**config.mk**
```make
export PLATFORM = asap7
export DESIGN_NAME = seg_bcd_counter
export DESIGN_NICKNAME = d
export VERILOG_FILES = /design/src/rtl/seg_bcd_counter.sv
export SDC_FILE = /design/constraint.sdc
export NUM_CORES = 1
export LEC_CHECK = 0
export ABC_AREA = 1
export BUFFER_PORTS_ARGS = -buffer_cell BUFx4_ASAP7_75t_R
export CAP_MARGIN = 20
export CORE_UTILIZATION = 35
export CORNER = BC
export CTS_BUF_LIST = BUFx4_ASAP7_75t_R BUFx8_ASAP7_75t_R
export DETAILED_ROUTE_END_ITERATION = 12
export HOLD_SLACK_MARGIN = 10.0
export PLACE_DENSITY_LB_ADDON = 0.1
export SETUP_SLACK_MARGIN = 2.0
export SLEW_MARGIN = 20
export SYNTH_ARGS = -nofsm -noshare
export SYNTH_HDL_FRONTEND = slang
export SYNTH_SLANG_ARGS = --single-unit
```
**constraint.sdc**
```tcl
# times in ps, capacitances in fF
create_clock -name clk -period 215 [get_ports clk]
set_input_delay 21.5 -clock clk [delete_from_list [all_inputs] [get_ports clk]]
set_output_delay 21.5 -clock clk [all_outputs]
set_load 5 [all_outputs]
```
**src/rtl/seg_bcd_counter.sv**
```systemverilog
// N-digit BCD up/down counter with prescaler, clear/load, wrap pulse and 7-segment outputs.
// Optional leading-zero blanking on the segment outputs when SEG_LZB_EN is defined.
module seg_bcd_counter #(
  parameter int DIGITS  = 3,
  parameter int DIV_CNT = 25000000
) (
  input  logic                  clk,
  input  logic                  rst,
  input  logic                  en,
  input  logic                  up,
  input  logic                  clr,
  input  logic                  load,
  input  logic [4*DIGITS-1:0]   load_val,
  output logic [4*DIGITS-1:0]   bcd,
  output logic                  tick,
  output logic                  wrap,
  output logic [8*DIGITS-1:0]   seg
);

  localparam int BW = 4 * DIGITS;
  localparam int SW = 8 * DIGITS;
  localparam int PW = (DIV_CNT > 1) ? $clog2(DIV_CNT) : 1;
  localparam logic [PW-1:0] PMAX = PW'(DIV_CNT - 1);

  function automatic logic [7:0] enc7(input logic [3:0] d);
    logic [7:0] s;
    case (d)
      4'd0:    s = 8'hC0;
      4'd1:    s = 8'hF9;
      4'd2:    s = 8'hA4;
      4'd3:    s = 8'hB0;
      4'd4:    s = 8'h99;
      4'd5:    s = 8'h92;
      4'd6:    s = 8'h82;
      4'd7:    s = 8'hF8;
      4'd8:    s = 8'h80;
      4'd9:    s = 8'h90;
      default: s = 8'hFF;
    endcase
    return s;
  endfunction

  function automatic logic [SW-1:0] seg_encode(input logic [BW-1:0] b);
    logic [SW-1:0] s;
`ifdef SEG_LZB_EN
    logic hi_zero;
    hi_zero = 1'b1;
`endif
    s = '0;
    for (int k = DIGITS - 1; k >= 0; k--) begin
      s[8*k +: 8] = enc7(b[4*k +: 4]);
`ifdef SEG_LZB_EN
      // Blank a digit only while everything from it upward is zero.
      hi_zero = hi_zero && (b[4*k +: 4] == 4'd0);
      if (k > 0 && hi_zero) s[8*k +: 8] = 8'hFF;
`endif
    end
    return s;
  endfunction

  function automatic logic [BW-1:0] clamp_bcd(input logic [BW-1:0] v);
    logic [BW-1:0] r;
    r = v;
    for (int k = 0; k < DIGITS; k++) begin
      if (v[4*k +: 4] > 4'd9) r[4*k +: 4] = 4'd9;
    end
    return r;
  endfunction

  // Returns {carry_out, next}; carry/borrow out of the top digit is the wrap.
  function automatic logic [BW:0] step_bcd(input logic [BW-1:0] v, input logic dir_up);
    logic [BW-1:0] n;
    logic          c;
    n = v;
    c = 1'b1;
    for (int k = 0; k < DIGITS; k++) begin
      if (c) begin
        if (dir_up) begin
          if (v[4*k +: 4] == 4'd9) n[4*k +: 4] = 4'd0;
          else begin
            n[4*k +: 4] = v[4*k +: 4] + 4'd1;
            c = 1'b0;
          end
        end else begin
          if (v[4*k +: 4] == 4'd0) n[4*k +: 4] = 4'd9;
          else begin
            n[4*k +: 4] = v[4*k +: 4] - 4'd1;
            c = 1'b0;
          end
        end
      end
    end
    return {c, n};
  endfunction

  localparam logic [SW-1:0] SEG_RST = seg_encode({BW{1'b0}});

  logic [PW-1:0] presc_q, presc_d;
  logic [BW-1:0] bcd_q, bcd_d;
  logic          tick_q, tick_d;
  logic          wrap_q, wrap_d;
  logic [SW-1:0] seg_q, seg_d;
  logic [BW:0]   stepped;

  always_comb begin
    presc_d = presc_q;
    bcd_d   = bcd_q;
    tick_d  = 1'b0;
    wrap_d  = 1'b0;
    stepped = step_bcd(bcd_q, up);
    seg_d   = seg_encode(bcd_q);
    if (clr) begin
      bcd_d   = '0;
      presc_d = '0;
    end else if (load) begin
      bcd_d   = clamp_bcd(load_val);
      presc_d = '0;
    end else if (en) begin
      if (presc_q == PMAX) begin
        presc_d = '0;
        bcd_d   = stepped[BW-1:0];
        tick_d  = 1'b1;
        wrap_d  = stepped[BW];
      end else begin
        presc_d = presc_q + PW'(1);
      end
    end
  end

  always_ff @(posedge clk or posedge rst) begin
    if (rst) begin
      presc_q <= '0;
      bcd_q   <= '0;
      tick_q  <= 1'b0;
      wrap_q  <= 1'b0;
      seg_q   <= SEG_RST;
    end else begin
      presc_q <= presc_d;
      bcd_q   <= bcd_d;
      tick_q  <= tick_d;
      wrap_q  <= wrap_d;
      seg_q   <= seg_d;
    end
  end

  assign bcd  = bcd_q;
  assign tick = tick_q;
  assign wrap = wrap_q;
  assign seg  = seg_q;

endmodule

```
After elaboration in Yosys (flattened, before gate mapping). Memories as Yosys holds them, arrays and structs flattened. A register that Yosys moved wholly into a read port is not among the register bits. Cells that the tools add are included. W data, S select, Z words.

Magnitude comparators: 3. Reductions and logical operators: 10. Equal/unequal tests: 4. Add/subtract/negate cells: 7. Mux-type cells: 41.

Operator list (number): $mux W25 (4); $mux W4 (14); $mux W12 (4); $add A25 B1 Y25 const B (1); $eq A25 B25 Y1 const B (1); $mux W1 (19); $add A4 B1 Y4 const B (3); $eq A4 B4 Y1 const B (3); $gt A4 B4 Y1 const B (3); $logic_not A4 Y1 (3); $reduce_bool A3 Y1 (4); $sub A4 B1 Y4 const B (3); $reduce_and A3 Y1 (2); $reduce_and A2 Y1 (1).

Register bits after elaboration: 63. Memories kept: 3. Output and inout port bits: 38. Input port bits: 18. Memory bits (read-only): 336.

Memories: (no name shown) (depth 16, bits a word 7, rd ports 1, clocked after memory_dff 1, write ports 0, line 27) `case (d)`; (no name shown) (depth 16, bits a word 7, rd ports 1, clocked after memory_dff 1, write ports 0, line 27); (no name shown) (depth 16, bits a word 7, rd ports 1, clocked after memory_dff 1, write ports 0, line 27).

Longest topological paths before layout. Gate-level depths: netlist (run 1).

Depth in word-level cells: 9. Gate-level depth with buffers: 9. Depth with buffers taken out: 9.

Worst setup path before layout (run 1). Ideal clock, no wire load.

Path kind: reg-to-reg. From: register presc_q[3]. To: register presc_q[16]. Path slack: 20.6 ps. Cell stages (with the launch flop): 9. Arrival: 179.8 ps. Period minus slack after synthesis: 194.4 ps. Library setup time: 14.6 ps. Data required time: 200.4 ps. Buffers on the path: 0. Path through: DFFASRHQNx1 -> NOR2x1 -> NAND2x2 -> NOR2x2 -> NAND2x2 -> NOR2x2 -> NAND2x1 -> AND2x2 -> AND2x2.

Longest elaborated chain between the ends: 5. Elaborated cells between the ends (all ways): 6.

Ends and longest elaborated chain: from (decl) (line 98) `logic [PW-1:0] presc_q, presc_d;`; from (signal assigned) (line 138) `presc_q <= presc_d;`; $add A25 B1 Y25 / $eq A25 B25 Y1 (equally long branches) (line 125, 119); $mux W25 (*) (line 119) `if (presc_q == PMAX) begin`; $mux W25 (*) (line 118) `end else if (en) begin`; $mux W25 (*) (line 115) `end else if (load) begin`; $mux W25 (*) (line 112) `if (clr) begin`.

Every way passes the cells marked *; elsewhere a longest branch is shown, timed or not. The select of a mux whose other input is x is not followed. A chain may end at the register's enable or synchronous reset.

Worst setup path after layout (run 1).
From: register presc_q[0]. To: register bcd_q[0], in the netlist bcd[0].

Longest elaborated chain between the ends: 3.

Ends and longest elaborated chain: $eq A25 B25 Y1 (line 119); $reduce_bool A3 Y1 (no line); $reduce_and A2 Y1 (no line); to (signal assigned) (line 133) `bcd_q <= '0;`; to (signal assigned) (line 139) `bcd_q <= bcd_d;`; to (decl) (line 99) `logic [BW-1:0] bcd_q, bcd_d;`.

Every way passes these cells.

==> impl_metrics.ini, run 1 <==
[routing]
num_vias = 4382
wirelength_um = 1220
ant_nets = 0
dr.pass1.iters = 4
dr.first_iter.drc_count = 63
viasPerCell = 5.87
wl_per_cell_um = 1.64
drcViolationCount = 0

[worst_setup_path]
crit_arrival_ps = 236
critical_path_cell_count = 7
rrSetupSlack_ps = 11
cp_top_family = simple AND/OR/NAND/NOR gates
worstReg2RegEnd = bcd[0]$_DFFE_PP0P_
worstSetupStartpointType = flip-flop
crit_fanout = 16
cpPeakStageDelay_ps = 54
worst-path-buf-inv = 1
critPathRequiredTime_ps = 247
end_kind = flip-flop
reg2reg_from = presc_q[0]$_DFFE_PP0P_
criticalPathCategory = flip-flop to flip-flop
reg2reg_depth = 7
cpMaxStageDelayCell = DFFASRHQNx1
worstPathCellList = NOR2x2 > AND3x4 > NAND2x1 > OAI21x1 > BUFx6f > NAND2x2 > OAI22x1

[placed_design]
dpl.hpwl_um = 987
port_buffers = 52
post-place-cells = 715
place_ws_ps = 13.0
gp_congestion = 0.532

[min_path]
min_to = bcd[5]$_DFFE_PP0P_
whs_path_depth = 6
hold_path.class = input pin to flip-flop
worstHoldStart = load_val[5]

[job]
cap_violations = 0

[logic_synthesis]
yosysSeqAreaShare_pct = 36.6
synth_simple_gate_area_share_pct = 31.4
synth_comb_area_leader = simple AND/OR/NAND/NOR gates
yosysWarnings = 4
synth-xor-area-share_pct = 2.58
synthAdderAreaFrac_pct = 0
synth_compound_area_share_pct = 19.5
synthFlopType = DFFASRHQNx1
ys_async_sr_fraction_pct = 100
syn_area_per_cell_um2 = 0.127
synth_cell_types = 32
synthCells = 488
netlist_area_um2 = 62.2
synth-seq-cells = 60

[clock_tree]
numCtsBuffers = 9
clock_latency_ps = 47
cts_resized = 0
cts_tree = done
clock-sinks = 60
cts_buffer_depth = 2
h-tree-depth = 3
cts_root_buffer = BUFx4
path_clk_slew_ps = 17

[timing]
clock.fmax_mhz = 4900
fin_crit_ps = 204
setup_ws_ps = 10.9
finalSetupViolations = 0
worst_slew_pin_slew_ps = 70.1
skew_ps = 2.95
rsz0062_at_grt = no
hold_violations = 0
max-slew-margin-rel_pct = 78.1
finalSetupTns_ps = 0
fin_crit_sh_pct = 94.9
slew_viol_final = 0

[power_and_ir_drop]
leakage_nw = 38.3
p_sw_mw = 0.481
power_density_mw_per_mm2 = 15000
p_sw_share_pct = 41.7
ir_worst_vdd_v = 0.00296
pwr-share-seq_pct = 33.2
total_power_mw = 1.15
intPower_mw = 0.673
combPwrFrac_pct = 41.7
clkPwrFrac_pct = 25.0

[global_route]
grt_pass1_vias = 4193
grt_pass1_wl_um = 1990
grt_overflow = 0
grt_max_degree = 26
grt.total_usage_pct = 6.84

[finish]
nNetsFinal = 662
syn_to_final_growth_pct = 23.6
diodes = 0
drive_gt1_share_pct = 29.1
stdcell_count = 747

[floorplan]
die_y_um = 15.3
initial_utilization_pct = 35.4
design.die.area_um2 = 235
core_area_um2 = 176
ioPinCount = 56
row_count = 49
die_w_um = 15.3

[outcome]
status = finished, final reports clean
## tightest hold or removal path, delay by kind of cell
family	cells	cell delay, ps
and+or+nand+nor	1	5
AOI/OAI and AO/OA	3	24
buffers and inverters	2	22
## state kept, by name (all words and copies together) (netlist names)
signal and flops:
wrap 1, tick 1, presc_q 25, seg 21, bcd 12
## per-layer routing
| layer | GRT usage, % | up-vias | routed length (um) |
|---|---|---|---|
| M1 | - | 1775 | - |
| M2 | 14.4 | 2407 | 472 |
| M3 | 14.5 | 159 | 636 |
| M4 | 1.78 | 41 | 72 |
| M5 | 2.62 | 0 | 43 |
| M6 | 0 | 0 | 0 |
| M7 | 0 | - | 0 |
## cell type report
type                    instances  area (um2)
tie cells                      63        2.76
well taps                      98        2.86
fillers                       946        98.9
repair buffers                103        9.64
inverters                      90        4.14
multi-input cells             317        33.3
flip-flops and latches         60        22.7
clock buffers                   9       0.919
clock inverters                 7       0.510
## metrics by stage
step / hold slack, ps / util [%] / area [um2]
2_1_floorplan: 34.4 / - / 64.9
6_report: 12.5 / 43.7 / 76.9
3_3_place_gp: 41.1 / 42.2 / 74.2
5_1_grt: 10.2 / 43.7 / 76.9
3_5_place_dp: 41.4 / 42.2 / 74.2
4_1_cts: 10.9 / 43.6 / 76.6
## placed cells by master (no fill, tap or decap), types with 9 or more instances in the layout
cell,n
AND2x2,19
AND3x1,18
AO21x1,39
AOI21x1,24
BUFx2,13
BUFx3,37
BUFx4,61
DFFASRHQNx1,60
INVx1,77
INVx2,15
NAND2x1,56
NOR2x1,62
OA21x2,9
OAI21x1,32
TIEHIx1,63
XOR2x2,10
## power groups by stage
stage                     logic, mW  registers (mW)  clock network (mW)
after floorplan               0.363           0.382                   0
after global placement        0.480           0.391                   0
after detailed placement      0.479           0.392                   0
after CTS                     0.486           0.384               0.296
after global routing          0.504           0.386               0.310
final                         0.482           0.384               0.289
## Yosys cell counts, drive strengths merged (9+ instances only)
| library cell | n | area [um2] |
|---|---|---|
| NAND2 | 64 | 6.07 |
| INV | 90 | 4.13 |
| NOR2 | 68 | 6.30 |
| XOR2 | 10 | 1.60 |
| OAI21 | 32 | 3.73 |
| AO21 | 39 | 3.41 |
| AOI21 | 24 | 2.80 |
| AND2 | 19 | 1.66 |
| OA21 | 9 | 0.919 |
| BUF | 20 | 1.98 |
| NOR3 | 9 | 1.71 |
| AND3 | 19 | 1.78 |
| DFFASRHQN | 60 | 22.7 |
## how the worst max path moves through the flow
stage | start | end | slack, ps
6_report | presc_q[0]$_DFFE_PP0P_ | bcd[0]$_DFFE_PP0P_ | 11
5_1_grt | presc_q[19]$_DFFE_PP0P_ | presc_q[12]$_DFFE_PP0P_ | 4
4_1_cts | presc_q[12]$_DFFE_PP0P_ | presc_q[9]$_DFFE_PP0P_ | 10
3_5_place_dp | presc_q[0]$_DFFE_PP0P_ | presc_q[9]$_DFFE_PP0P_ | 13
3_3_place_gp | presc_q[12]$_DFFE_PP0P_ | presc_q[9]$_DFFE_PP0P_ | 15
2_1_floorplan | presc_q[3]$_DFFE_PP0P_ | presc_q[16]$_DFFE_PP0P_ | 21
## logic make-up (layout without fill, tap and decap cells)
family                    count (synthesis)  after routing
and+or+nand+nor                         195            195
AOI/OAI and AO/OA                       112            112
buffers and inverters                   110            209
DFF                                      60             60
xor gates and xnor gates                 10             10
other                                     1             63
## timing repair
action | CTS | global route
hold endpoints to repair | 23 | 0
setup endpoints to repair | 0 | 2
setup buffers | 0 | 3
hold buffers | 13 | 0
Power figures use the tool's default switching activity.
==> run 2, diff against run 1 <==
CORE_ASPECT_RATIO = 1.4   (was not set)
==> impl_metrics.ini, run 2 (synthesized netlist as in run 1, its figures left out) <==
[outcome]
status = finished, final reports clean

[worst_setup_path]
reg2reg_from = presc_q[19]$_DFFE_PP0P_
cpMaxStageDelayCell = DFFASRHQNx1
cp_top_family = simple AND/OR/NAND/NOR gates
end_kind = flip-flop
crit_fanout = 16
worstSetupStartpointType = flip-flop
critPathRequiredTime_ps = 248
crit_top_cell = NOR2x1
startpoint = presc_q[19]$_DFFE_PP0P_
crit_arrival_ps = 237
worst-path-buf-inv = 1
worstPathCellList = NOR2x2 > NAND2x1 > NOR2x1 > NAND2x2 > OAI21x1 > BUFx6f > AO21x1 > NOR2x1
criticalPathCategory = flip-flop to flip-flop
cpPeakStageDelay_ps = 55

[timing]
finalSetupTns_ps = 0
fin_crit_sh_pct = 95.1
skew_ps = 2.86
setup_ws_ps = 10.5
fin_crit_ps = 204
hold_ws_ps = 13.3
slew_viol_final = 0
rsz0062_at_grt = no
clock.fmax_mhz = 4890
max-slew-margin-rel_pct = 74.8
finalSetupViolations = 0
hold_violations = 0
worst_slew_pin_slew_ps = 80.6

[placed_design]
placed_cell_area_um2 = 74.9
port_buffers = 52
place_ws_ps = 12.0
gp_congestion = 0.533
dpl.hpwl_um = 1060

[finish]
fillers = 959
nNetsFinal = 660
drive_gt1_share_pct = 28.9
syn_to_final_growth_pct = 24.6
top_register = presc_q
largest_reg_flops = 25
final_common_cell = INVx1
seqCellArea_um2 = 22.7
fin_area_um2 = 77.5
multiInputGateArea_um2 = 33.3
diodes = 0
final_cell_mix = INVx1 (77), TIEHIx1 (63), NOR2x1 (62), BUFx4 (61), DFFASRHQNx1 (60)

[power_and_ir_drop]
total_power_mw = 1.18
ir_worst_vdd_v = 0.00741
power_density_mw_per_mm2 = 15200
leakage_nw = 38.3

[clock_tree]
cts_tree = done
clock-sinks = 60
cts_root_buffer = BUFx4
numCtsBuffers = 9
path_clk_slew_ps = 17
cts_buffer_depth = 2
cts_resized = 0
clock_latency_ps = 46
h-tree-depth = 3

[routing]
num_vias = 4331
wirelength_um = 1270
ant_nets = 0
viasPerCell = 5.68
dr.first_iter.drc_count = 44
wl_per_cell_um = 1.66
drcViolationCount = 0
dr.pass1.iters = 2

[global_route]
grt_max_degree = 21
grt.total_usage_pct = 6.94
grt_pass1_vias = 4329
grt_overflow = 0
grt_pass1_wl_um = 2100

[floorplan]
die_y_um = 17.8
die_w_um = 13.3
initial_utilization_pct = 35.4
ioPinCount = 56
design.die.area_um2 = 236
row_count = 58
core_area_um2 = 176

[min_path]
worstHoldStart = load_val[11]
hold_path.class = input pin to flip-flop

[job]
cap_violations = 0
## run 2: changes by cell type in the layout (fill, tap and decap cells not counted)
cell / before / now
INVx3: 2 / 3
BUFx3: 37 / 34
BUFx6f: 1 / 3
BUFx8: 0 / 1
INVx2: 15 / 13
BUFx2: 13 / 12
## run 2: report_power, final
part / leakage (nW) / total (mW) / switching, mW / internal (mW)
Sequential: 6.41 / 0.384 / 0.0280 / 0.356
Clock: 1.16 / 0.308 / 0.173 / 0.135
Combinational: 30.7 / 0.483 / 0.280 / 0.203
Total: 38.3 / 1.18 / 0.481 / 0.694
## run 2: final cells by class
| class | count | area share [%] |
|---|---|---|
| Sequential cell | 60 | 29.4 |
| Tie cell | 63 | 3.56 |
| Tap cell | 116 | 4.37 |
| Clock inverter | 6 | 0.602 |
| Timing Repair Buffer | 101 | 12.4 |
| Multi-Input combinational cell | 317 | 43.0 |
| Inverter | 90 | 5.34 |
| Clock buffer | 10 | 1.41 |
## run 2: final timing paths
check                                          to  slack (ps)  cells after the start
min                           bcd[10]$_DFFE_PP0P_          13                      5
min in group asynchronous  presc_q[8]$_DFFE_PP0P_          15                      4
min reg2reg                presc_q[4]$_DFFE_PP0P_          49                      2
max in group asynchronous       seg[22]$_DFF_PP1_         139                      5
max                        presc_q[9]$_DFFE_PP0P_          11                      8
max reg2reg                presc_q[9]$_DFFE_PP0P_          11                      8
## run 2: metrics by stage
step | cells | util [%]
3_3_place_gp | 733 | 42.6
2_1_floorplan | 550 | -
6_report | 763 | 44.1
3_5_place_dp | 733 | 42.6
4_1_cts | 761 | 44.0
5_1_grt | 763 | 44.1
## run 2: layer usage
layer  share of wire, %  global-route usage, %  routed length [um]
M4                  4.3                   1.76                  55
M3                   58                   16.3                 735
M6                    0                      0                   0
M7                    0                      0                   0
M2                   34                   13.2                 433
M5                  3.5                   2.21                  45
## run 2: worst reg2reg max path: stages (launching register included)
cell and delay [ps]:
DFFASRHQNx1 55, NOR2x2 14, NAND2x1 15, NOR2x1 15
NAND2x2 16, OAI21x1 18, BUFx6f 27, AO21x1 22
NOR2x1 8
## run 2: what timing repair did
item	in CTS	in global routing
endpoints found under the hold margin	24	0
setup buffers	0	2
hold buffers	12	0
setup endpoints to repair	0	4
